--- config.mk ---
export PLATFORM = asap7
export DESIGN_NAME = core_wb_queue
export DESIGN_NICKNAME = d
export VERILOG_FILES = /design/src/rtl/core_pkg.sv /design/src/rtl/core_wb_fwd_lookup.sv /design/src/rtl/core_wb_queue.sv
export SDC_FILE = /design/constraint.sdc
export NUM_CORES = 1
export LEC_CHECK = 0
export BUFFER_PORTS_ARGS = -buffer_cell BUFx2_ASAP7_75t_R
export CORE_UTILIZATION = 45
export CORNER = TC
export CTS_BUF_LIST = BUFx16f_ASAP7_75t_R
export DETAILED_ROUTE_END_ITERATION = 10
export GPL_ROUTABILITY_DRIVEN = 1
export PLACE_DENSITY = 0.63
export SYNTH_ARGS = -nofsm -noshare
export SYNTH_HDL_FRONTEND = slang
export SYNTH_HIERARCHICAL = 1
export SYNTH_MINIMUM_KEEP_SIZE = 0
export SYNTH_SLANG_ARGS = --single-unit
--- constraint.sdc ---
# times in ps, capacitances in fF
create_clock -name clk -period 660 [get_ports clk]
set_clock_uncertainty 15 [all_clocks]
set_input_delay 132 -clock clk [delete_from_list [all_inputs] [get_ports clk]]
set_output_delay 132 -clock clk [all_outputs]
set_load 1 [all_outputs]
--- src/rtl/core_pkg.sv ---
// core_pkg: definitions shared by the writeback queue and its forwarding lookup.
//   XLEN_DEF    : default data / PC width
//   RA_W_DEF    : default register address width
//   PC_STEP_DEF : default sequential PC increment
//   head_state_e: handshake state of the entry at the queue head
//   wb_entry_t  : layout of one queued writeback entry at the default widths
package core_pkg;

    localparam int XLEN_DEF    = 32;
    localparam int RA_W_DEF    = 5;
    localparam int PC_STEP_DEF = 4;

    typedef enum logic [1:0] {
        IDLE     = 2'd0,
        ISSUE    = 2'd1,
        WAIT_REG = 2'd2,
        WAIT_PC  = 2'd3
    } head_state_e;

    typedef struct packed {
        logic [RA_W_DEF-1:0] rd;
        logic                rd_wen;
        logic [XLEN_DEF-1:0] data;
        logic [XLEN_DEF-1:0] npc;
    } wb_entry_t;

endpackage

--- src/rtl/core_wb_fwd_lookup.sv ---
// core_wb_fwd_lookup: youngest-match search over the writeback queue for one
// decode read port.
//   query     : register address being read by decode
//   head_addr : slot index of the oldest entry
//   live      : per-slot flag, slot holds a pending entry that writes rd
//   rd_flat   : per-slot destination register, slot s at [s*RA_W +: RA_W]
//   data_flat : per-slot write data, slot s at [s*XLEN +: XLEN]
//   hit       : some pending write targets query
//   data      : data of the youngest such write, 0 when no hit
module core_wb_fwd_lookup #(
    parameter int XLEN  = 32,
    parameter int DEPTH = 4,
    parameter int RA_W  = 5
) (
    input  logic [RA_W-1:0]          query,
    input  logic [$clog2(DEPTH)-1:0] head_addr,
    input  logic [DEPTH-1:0]         live,
    input  logic [DEPTH*RA_W-1:0]    rd_flat,
    input  logic [DEPTH*XLEN-1:0]    data_flat,
    output logic                     hit,
    output logic [XLEN-1:0]          data
);

    localparam int AW = $clog2(DEPTH);

    // Walk from oldest to youngest so a later match overrides an earlier one.
    // Register 0 is hardwired, so it never forwards.
    always_comb begin
        logic [AW-1:0] idx;
        idx  = '0;
        hit  = 1'b0;
        data = '0;
        for (int i = 0; i < DEPTH; i++) begin
            idx = head_addr + AW'(i);
            if (live[idx] && (query != '0) &&
                (rd_flat[int'(idx)*RA_W +: RA_W] == query)) begin
                hit  = 1'b1;
                data = data_flat[int'(idx)*XLEN +: XLEN];
            end
        end
    end

endmodule

--- src/rtl/core_wb_queue.sv ---
// core_wb_queue: in-order writeback queue between MEM and the register file / PC.
//   clk, rst                        : clock, synchronous active-high reset
//   in_valid/in_ready, in_*         : retired-result handshake from MEM
//   flush                           : drop every entry except an in-flight head
//   wb_reg_wen/addr/din, reg_done   : register-file write request and acknowledge
//   wb_pc_wen/wb_pcin, pc_done      : PC write request and acknowledge
//   fwd_rs1/2 -> fwd_hit1/2, data1/2: newest pending rd value for decode
//   retire_cnt                      : number of retired entries (wraps)
//   empty                           : queue holds no entries
module core_wb_queue
    import core_pkg::*;
#(
    parameter int XLEN    = XLEN_DEF,
    parameter int DEPTH   = 4,
    parameter int RA_W    = RA_W_DEF,
    parameter int PC_STEP = PC_STEP_DEF
) (
    input  logic            clk,
    input  logic            rst,
    input  logic            in_valid,
    output logic            in_ready,
    input  logic [XLEN-1:0] in_pc,
    input  logic [RA_W-1:0] in_rd,
    input  logic            in_jmp,
    input  logic [XLEN-1:0] in_target,
    input  logic            in_link,
    input  logic            in_load,
    input  logic [XLEN-1:0] in_load_data,
    input  logic            in_computed,
    input  logic [XLEN-1:0] in_value,
    input  logic            flush,
    output logic            wb_reg_wen,
    output logic [RA_W-1:0] wb_rd_addr,
    output logic [XLEN-1:0] wb_rd_din,
    input  logic            wb_reg_done,
    output logic            wb_pc_wen,
    output logic [XLEN-1:0] wb_pcin,
    input  logic            pc_done,
    input  logic [RA_W-1:0] fwd_rs1,
    input  logic [RA_W-1:0] fwd_rs2,
    output logic            fwd_hit1,
    output logic            fwd_hit2,
    output logic [XLEN-1:0] fwd_data1,
    output logic [XLEN-1:0] fwd_data2,
    output logic [31:0]     retire_cnt,
    output logic            empty
);

    localparam int AW = $clog2(DEPTH);

    logic [RA_W-1:0] q_rd     [DEPTH];
    logic            q_rd_wen [DEPTH];
    logic [XLEN-1:0] q_data   [DEPTH];
    logic [XLEN-1:0] q_npc    [DEPTH];

    logic [AW:0]     head, tail, count;
    logic [AW-1:0]   head_addr, tail_addr;
    logic            full, accept, retire, gap, reg_ok;
    head_state_e     state, next_state;

    logic [XLEN-1:0] seq_pc, new_npc, new_data;
    logic            new_rd_wen;

    assign head_addr = head[AW-1:0];
    assign tail_addr = tail[AW-1:0];
    assign count     = tail - head;
    assign full      = (head_addr == tail_addr) && (head[AW] != tail[AW]);
    assign empty     = (head == tail);
    assign in_ready  = !full;
    // A flush in the same cycle swallows the incoming result.
    assign accept    = in_valid && in_ready && !flush;

    // Entry fields are resolved at enqueue so the head only stores final values.
    always_comb begin
        seq_pc     = in_pc + XLEN'(PC_STEP);
        new_npc    = in_jmp ? in_target : seq_pc;
        new_data   = in_computed ? in_value : (in_link ? seq_pc : (in_load ? in_load_data : '0));
        new_rd_wen = (in_computed || in_link || in_load) && (in_rd != '0);
    end

    // Head and tail pointers plus the retire counter. A flush keeps the head
    // only when it is mid-handshake; a simultaneous retire then empties the queue.
    always_ff @(posedge clk) begin
        if (rst) begin
            head       <= '0;
            tail       <= '0;
            retire_cnt <= '0;
        end else begin
            if (retire) begin
                head       <= head + 1'b1;
                retire_cnt <= retire_cnt + 32'd1;
            end
            if (flush) begin
                tail <= (state != IDLE) ? head + 1'b1 : head;
            end else if (accept) begin
                tail <= tail + 1'b1;
            end
        end
    end

    // Entry storage; stale slots are harmless because the pointers define validity.
    always_ff @(posedge clk) begin
        if (accept) begin
            q_rd[tail_addr]     <= in_rd;
            q_rd_wen[tail_addr] <= new_rd_wen;
            q_data[tail_addr]   <= new_data;
            q_npc[tail_addr]    <= new_npc;
        end
    end

    // Head state register. gap holds both requests low for one cycle after a
    // retire so each write port sees a gap between consecutive entries.
    always_ff @(posedge clk) begin
        if (rst) begin
            state <= IDLE;
            gap   <= 1'b0;
        end else begin
            state <= next_state;
            gap   <= retire && (next_state == ISSUE);
        end
    end

    // Head next-state logic. An entry without a register write treats the
    // register side as already acknowledged. Dones are ignored during gap.
    always_comb begin
        next_state = state;
        retire     = 1'b0;
        reg_ok     = !q_rd_wen[head_addr] || wb_reg_done;
        case (state)
            IDLE: begin
                if (accept) next_state = ISSUE;
            end
            ISSUE: begin
                if (!gap) begin
                    if (reg_ok && pc_done)  retire     = 1'b1;
                    else if (pc_done)       next_state = WAIT_REG;
                    else if (reg_ok)        next_state = WAIT_PC;
                end
            end
            WAIT_REG: begin
                if (wb_reg_done) retire = 1'b1;
            end
            WAIT_PC: begin
                if (pc_done) retire = 1'b1;
            end
            default: next_state = IDLE;
        endcase
        if (retire) begin
            next_state = (((count != (AW+1)'(1)) || accept) && !flush) ? ISSUE : IDLE;
        end
    end

    // Write-port outputs come straight from the head slot and the head state.
    always_comb begin
        wb_reg_wen = 1'b0;
        wb_pc_wen  = 1'b0;
        wb_rd_addr = '0;
        wb_rd_din  = '0;
        wb_pcin    = '0;
        if (state != IDLE) begin
            wb_rd_addr = q_rd[head_addr];
            wb_rd_din  = q_data[head_addr];
            wb_pcin    = q_npc[head_addr];
            if (!gap) begin
                wb_pc_wen  = (state == ISSUE) || (state == WAIT_PC);
                wb_reg_wen = ((state == ISSUE) || (state == WAIT_REG)) && q_rd_wen[head_addr];
            end
        end
    end

    // Forwarding view of the queue: a slot is live when it lies between head
    // and tail and its entry writes a register.
    logic [DEPTH-1:0]      live;
    logic [DEPTH*RA_W-1:0] rd_flat;
    logic [DEPTH*XLEN-1:0] data_flat;

    always_comb begin
        logic [AW-1:0] offset;
        offset    = '0;
        live      = '0;
        rd_flat   = '0;
        data_flat = '0;
        for (int s = 0; s < DEPTH; s++) begin
            offset                   = AW'(s) - head_addr;
            live[s]                  = q_rd_wen[s] && ({1'b0, offset} < count);
            rd_flat[s*RA_W +: RA_W]  = q_rd[s];
            data_flat[s*XLEN +: XLEN] = q_data[s];
        end
    end

    core_wb_fwd_lookup #(.XLEN(XLEN), .DEPTH(DEPTH), .RA_W(RA_W)) u_fwd1 (
        .query     (fwd_rs1),
        .head_addr (head_addr),
        .live      (live),
        .rd_flat   (rd_flat),
        .data_flat (data_flat),
        .hit       (fwd_hit1),
        .data      (fwd_data1)
    );

    core_wb_fwd_lookup #(.XLEN(XLEN), .DEPTH(DEPTH), .RA_W(RA_W)) u_fwd2 (
        .query     (fwd_rs2),
        .head_addr (head_addr),
        .live      (live),
        .rd_flat   (rd_flat),
        .data_flat (data_flat),
        .hit       (fwd_hit2),
        .data      (fwd_data2)
    );

endmodule

# Yosys cells after proc, flatten, opt, wreduce, memory -nomap -nowiden
# Memory sizes are Yosys's and may differ from the RTL's. A register that Yosys moved wholly into a read port is not among the register bits.
# Index checks and enable logic that the tools add are counted.
# word_totals
output_inout_bits	171
mem_bits_rw	280
mem_bits_ro	0
n_memories	4
latch_bits	0
ff_bits	41
# classes
n_addsub	12
n_eq_ne	16
n_lt_le_gt_ge	8
bitwise_logic	0
div_mod_pow	0
shift	8
n_mul	4
n_reduce_logical	43
n_mux	61
# mem_list
memory	depth	word_bits	read_ports	rd_clocked_by_memory_dff	write_ports	line_no	rtl
q_data	4	32	5	1	1	core_wb_queue.sv:53	logic [XLEN-1:0] q_data [DEPTH];
q_npc	4	32	1	1	1	core_wb_queue.sv:54	logic [XLEN-1:0] q_npc [DEPTH];
q_rd	4	5	5	1	1	core_wb_queue.sv:51	logic [RA_W-1:0] q_rd [DEPTH];
q_rd_wen	4	1	5	1	1	core_wb_queue.sv:52	logic q_rd_wen [DEPTH];
# op_table
operator	n
indexed part select 128 x 8 -> 32 bit	4
2-to-1 mux 32 bit	14
indexed part select 20 x 32 -> 5 bit	4
== test 5 bit	8
adder 32 x 1 -> 32 bit, second input constant	1
adder 32 x 3 -> 32 bit, second input constant	1
logical AND 1 bit	28
2-to-1 mux 2 bit	14
2-to-1 mux 1 bit	23
multiplier 2 x 3 -> 5 bit, second input constant	4
nonzero test 5 bit	3
less-than comparator 2 x 3 -> 1 bit	4
less-than comparator 2 x 3 -> 1 bit, second input constant	4
2-to-1 mux 3 bit	3
binary-select mux 1 bit (select 2 bit)	4
adder 3 x 1 -> 3 bit, second input constant	2
logical OR 1 bit	6
2-to-1 mux 5 bit	1
adder 2 bit, second input constant	2
== test 2 x 1 -> 1 bit, second input constant	2
== test 2 bit, second input constant	2
one-hot mux 2 bit (2 select lines)	1
nonzero test 2 bit	2
subtractor 1 x 2 -> 2 bit, first input constant	2
10 further kinds	13

# Depth between registers and ports, before layout
# depth
word_depth	11
depth_mapped	15

# Modules after synthesis
# Netlist, hierarchy kept.
# modules_own_cells
mod	area_per_inst_um2	cells_each	seq_area_each_um2	instances
core_wb_queue	249.070	2055	94.187	1
core_wb_fwd_lookup	89.419	875	0.000	2

# Worst setup path before layout
# No wires, ideal clock.
# synth_path
path_type	register to output
from	register head[0]
to	output fwd_data1[10]
t_required_ps	513.0
arrival_ps	475.3
path_slack_ps	37.7
stages_incl_launch_ff	16
cell_sequence	DFFHQNx1 BUFx6f INVx1 NAND2x1 FAx1 INVx1 XNOR2x2 AOI21x1 NAND2x1 OA211x2 AOI211x1 AND3x2 BUFx2 AND4x1 AO31x2 AO221x2
# synth_via
elab_chain_cells	11
word_cells_on_any_way	52
cone_classes	add/sub (8); mul (4); order compare (4); eq/ne (4); shift (8); mux (12); reduce/logical (12)
# synth_rtl
element	line_no	rtl
from (decl)	core_wb_queue.sv:56	logic [AW:0] head, tail, count;
from (signal assigned)	core_wb_queue.sv:90	head <= head + 1'b1;
subtractor 3 bit or subtractor 1 x 2 -> 2 bit (tied branches)	core_wb_queue.sv:66, core_wb_queue.sv:184	
less-than comparator 2 x 3 -> 1 bit *	core_wb_queue.sv:185	live[s] = q_rd_wen[s] && ({1'b0, offset} < count);
logical AND 1 bit *	core_wb_queue.sv:185	
net live[0]	core_wb_queue.sv:173	logic [DEPTH-1:0] live;
binary-select mux 1 bit (select 2 bit)	core_wb_fwd_lookup.sv:35	if (live[idx] && (query != '0) &&
2-to-1 mux 1 bit (implied by the code)	core_wb_fwd_lookup.sv:35	
logical AND 1 bit (2 in a row)	core_wb_fwd_lookup.sv:35	
2-to-1 mux 32 bit (3 in a row)	core_wb_fwd_lookup.sv:35	
2-to-1 mux 32 bit *	core_wb_fwd_lookup.sv:35	
to (decl)	core_wb_queue.sv:43	output logic [XLEN-1:0] fwd_data1,
# The timed path passes the listed nets; every way through them passes the cells marked *. The select of a mux whose other input is x is not followed.

# Final worst setup path
# layout_path
from	register head[0]
to	output fwd_data2[4]
# layout_via
elab_chain_cells	11
word_cells_on_any_way	52
cone_classes	add/sub (8); mul (4); order compare (4); eq/ne (4); shift (8); mux (12); reduce/logical (12)
# layout_rtl
element	line_no	rtl
branches (longest 10 deep; another with multiplier 2 x 3 -> 5 bit)	--	
2-to-1 mux 32 bit *	core_wb_fwd_lookup.sv:35	
to (decl)	core_wb_queue.sv:44	output logic [XLEN-1:0] fwd_data2,
# Mark *: on every way between the ends. The select of a mux whose other input is x is not followed.

==> results_dict.tcl <==
set metrics [dict create \
    power_frac_seq_pct 36.7 \
    slew_headroom_pct -6.067 \
    hold_end "q_data[2][18]$_DFFE_PP_" \
    fmax_mhz 1391 \
    dr_wl_m4_um 1451 \
    die_h_um 32.84 \
    track_usage_pct 13.17 \
    synth.ff_latch_count 323 \
    mostFrequentLayoutCells "515 x AO21x1, 494 x AND2x2, 422 x OA211x2" \
    fin_util_pct 47.98 \
    violations "max-slew violations, negative setup slack" \
    dp_hpwl_um 8967 \
    die_w_um 32.84 \
    remaining_drc_errors 0 \
    core_um2 939.1 \
    wl_per_cell_um 2.978 \
    r2r_start "tail[0]$_SDFFE_PP0P_" \
    ys.flop_type "DFFHQNx1" \
    dieArea_um2 1078 \
    min_path_type "reg -> reg" \
    final.setup.worst_slack_ps -59.09 \
    clk_pin_slew_worst_paths_ps 18 \
    finalHoldViolCount 0 \
    grt-ovfl-total 0 \
    holdBufCountCts 0 \
    io_buffer_count 323 \
    slowest_stage "DFFHQNx1" \
    arrival_ps 572 \
    start_kind "register" \
    clockBufferDepth 3 \
    viasPerCell 8.570 \
    final_max_slew_viol_count 33 \
    vias 35730 \
    synth_area_per_cell_um2 0.1125 \
    nFillCells 5029 \
    numCtsBuffers 17 \
    r2r_cells 11 \
    worstPathCellList "INVx4 > BUFx16f > CKINVDCx10 > BUFx6f > NAND2x1 > OA211x2 > AO31x2 > AO221x2 > BUFx3" \
    power_uw 2491 \
    syn_inst 3805 \
    tritoncts "done" \
    worst_pin_slew_ps 339.4 \
    n_antenna_cell 0 \
    rsz0062_at_grt "yes" \
    cp-end-kind "output pin" \
    io_pins 324 \
    synth-async-reset-ratio_pct 0 \
    synth_area_um2 427.9 \
    power_density_nw_per_um2 5529 \
    placementRows 113 \
    intPower_uw 1564 \
    setup_viol 66 \
    cpPeakStageDelay_ps 64 \
    worstSetupPathType "reg -> out" \
    cp_max_fo 128 \
    swShare_pct 37.18 \
    clkPwrFrac_pct 15.7 \
    final_common_cell "AO21x1" \
    routed_wl_um 12420 \
    yosysWarnings 34 \
    grt_pass1_wl_um 17850 \
    r2r_end "q_npc[3][17]$_DFFE_PP_" \
    drive_gt1_share_pct 47.86 \
    clock_latency_ps 72 \
    fin_crit_ps 719.1 \
    clock_sinks 323 \
    leakage_uw 0.4688 \
    wl_m2_um 5216 \
    worstHoldPathCells 1 \
    reg2reg_slack_ps 137 \
    nNetsFinal 4032 \
    grt_start_max_net_pins 189 \
    drt_iter0_drc 1138 \
    dr.pass1.iters 4 \
    syn2layout_area_growth_pct 5.288 \
    ir_worst_vdd_mv 2.683 \
    grt_pass1_vias 29200 \
    period_share_pct 109.0 \
    path_delay_family "buffers and inverters" \
    syn_nets 3960 \
    ant_nets 0 \
    worstPathRequired_ps 513 \
    synthDistinctLibCells 43 \
    power_switching_uw 926.0 \
    min-delay-start "q_data[2][18]$_DFFE_PP_" \
    start_util_pct 45.57 \
    wl_m3_um 5465 \
    crit_start "head[0]$_SDFFE_PP0P_" \
    gp_congestion 0.6275 \
    cp_num_buf_inv 5 \
    ys_seq_area_share_pct 22.01 \
    htreeDepth 1 \
    status "finished with violations" \
    root_buffer "BUFx16f" \
    drv_cap 0 \
    pwr-share-comb_pct 47.7 \
]
[worst max-delay path by stage]
stage	to	cells after the start
after floorplan	fwd_data1[10]	15
after global placement	fwd_data2[15]	14
after detailed placement	fwd_data2[15]	14
after CTS	fwd_data1[30]	16
after global routing	fwd_data1[28]	15
final	fwd_data2[4]	9
[layer usage]
layer / share of wire [%] / track usage, %
M7: 0.048 / 0.06709
M6: 0.024 / 0
M5: 2.2 / 1.956
M4: 12 / 4.079
M3: 44 / 24.04
M2: 42 / 34.34
[layout make-up]
cell class | instances | area (um^2) | share of cell area (%)
multi-input combinational | 2810 | 290.9 | 64.57
sequential | 323 | 94.25 | 20.92
timing repair buffer | 414 | 36.70 | 8.145
inverter | 311 | 14.17 | 3.146
tap | 283 | 8.252 | 1.832
clock buffer | 17 | 5.453 | 1.210
clock inverter | 11 | 0.7873 | 0.1748
[power by group through the flow]
stage	Combinational, uW	Sequential [uW]	Clock [uW]
detailed placement	1160	936	0
finish	1190	914	390
global placement	1150	935	0
global route	1230	921	406
floorplan	976	930	0
CTS	1170	916	392
[cells by family after synthesis]
group           share of synthesized area, %
compound gates                         37.36
xor+xnor                               2.232
fa+ha+maj                            0.09540
buf+inv                                10.32
flops                                  22.01
simple gates                           27.97
[stage by stage]
stage	TNS, ps	hold WS [ps]	instances	setup slack, ps	area (um^2)
6_report	-2691	39.49	4169	-59.09	450.5
5_1_grt	-3425	40.91	4169	-58.70	450.5
4_1_cts	-2087	38.78	4166	-37.21	449.9
3_5_place_dp	0	38.81	4119	16.71	438.4
3_3_place_gp	0	37.04	4119	17.51	438.4
2_1_floorplan	0	35.65	3805	37.67	427.9
[sequential cells by signal, indices dropped and copies added, names as in the netlist, named ones only]
register,flops
head,3
q_rd,20
retire_cnt,32
state,2
q_data,128
q_npc,128
q_rd_wen,4
tail,3
gap,1
[cell usage after synthesis, types with 23 or more instances]
library cell | n | area [um^2]
AO221x1 | 35 | 5.103
OR2x2 | 106 | 9.273
OR3x1 | 61 | 5.336
OAI21x1 | 55 | 6.415
BUFx2 | 276 | 20.12
OA211x2 | 422 | 49.22
INVx1 | 310 | 13.56
AND3x1 | 75 | 6.561
AO31x2 | 64 | 14.93
AOI21x1 | 80 | 9.331
XOR2x2 | 30 | 4.811
NOR2x1 | 69 | 6.036
AO21x1 | 515 | 45.05
AND2x2 | 495 | 43.30
XNOR2x2 | 23 | 3.689
OA21x2 | 176 | 17.96
NAND2x1 | 357 | 31.23
AND4x1 | 98 | 10.00
AO221x2 | 60 | 9.623
BUFx4f | 26 | 3.033
BUFx3 | 41 | 3.587
DFFHQNx1 | 323 | 94.19
[what timing repair did]
action                                 4_1_cts  5_1_grt
cloned                                       8        0
endpoints found under the hold margin        0        0
resized for setup                           93       10
pin swaps                                   21       17
setup buffers                               11        3
setup endpoints to repair                   66       66
Note: power is estimated with default switching activity, not from simulation.
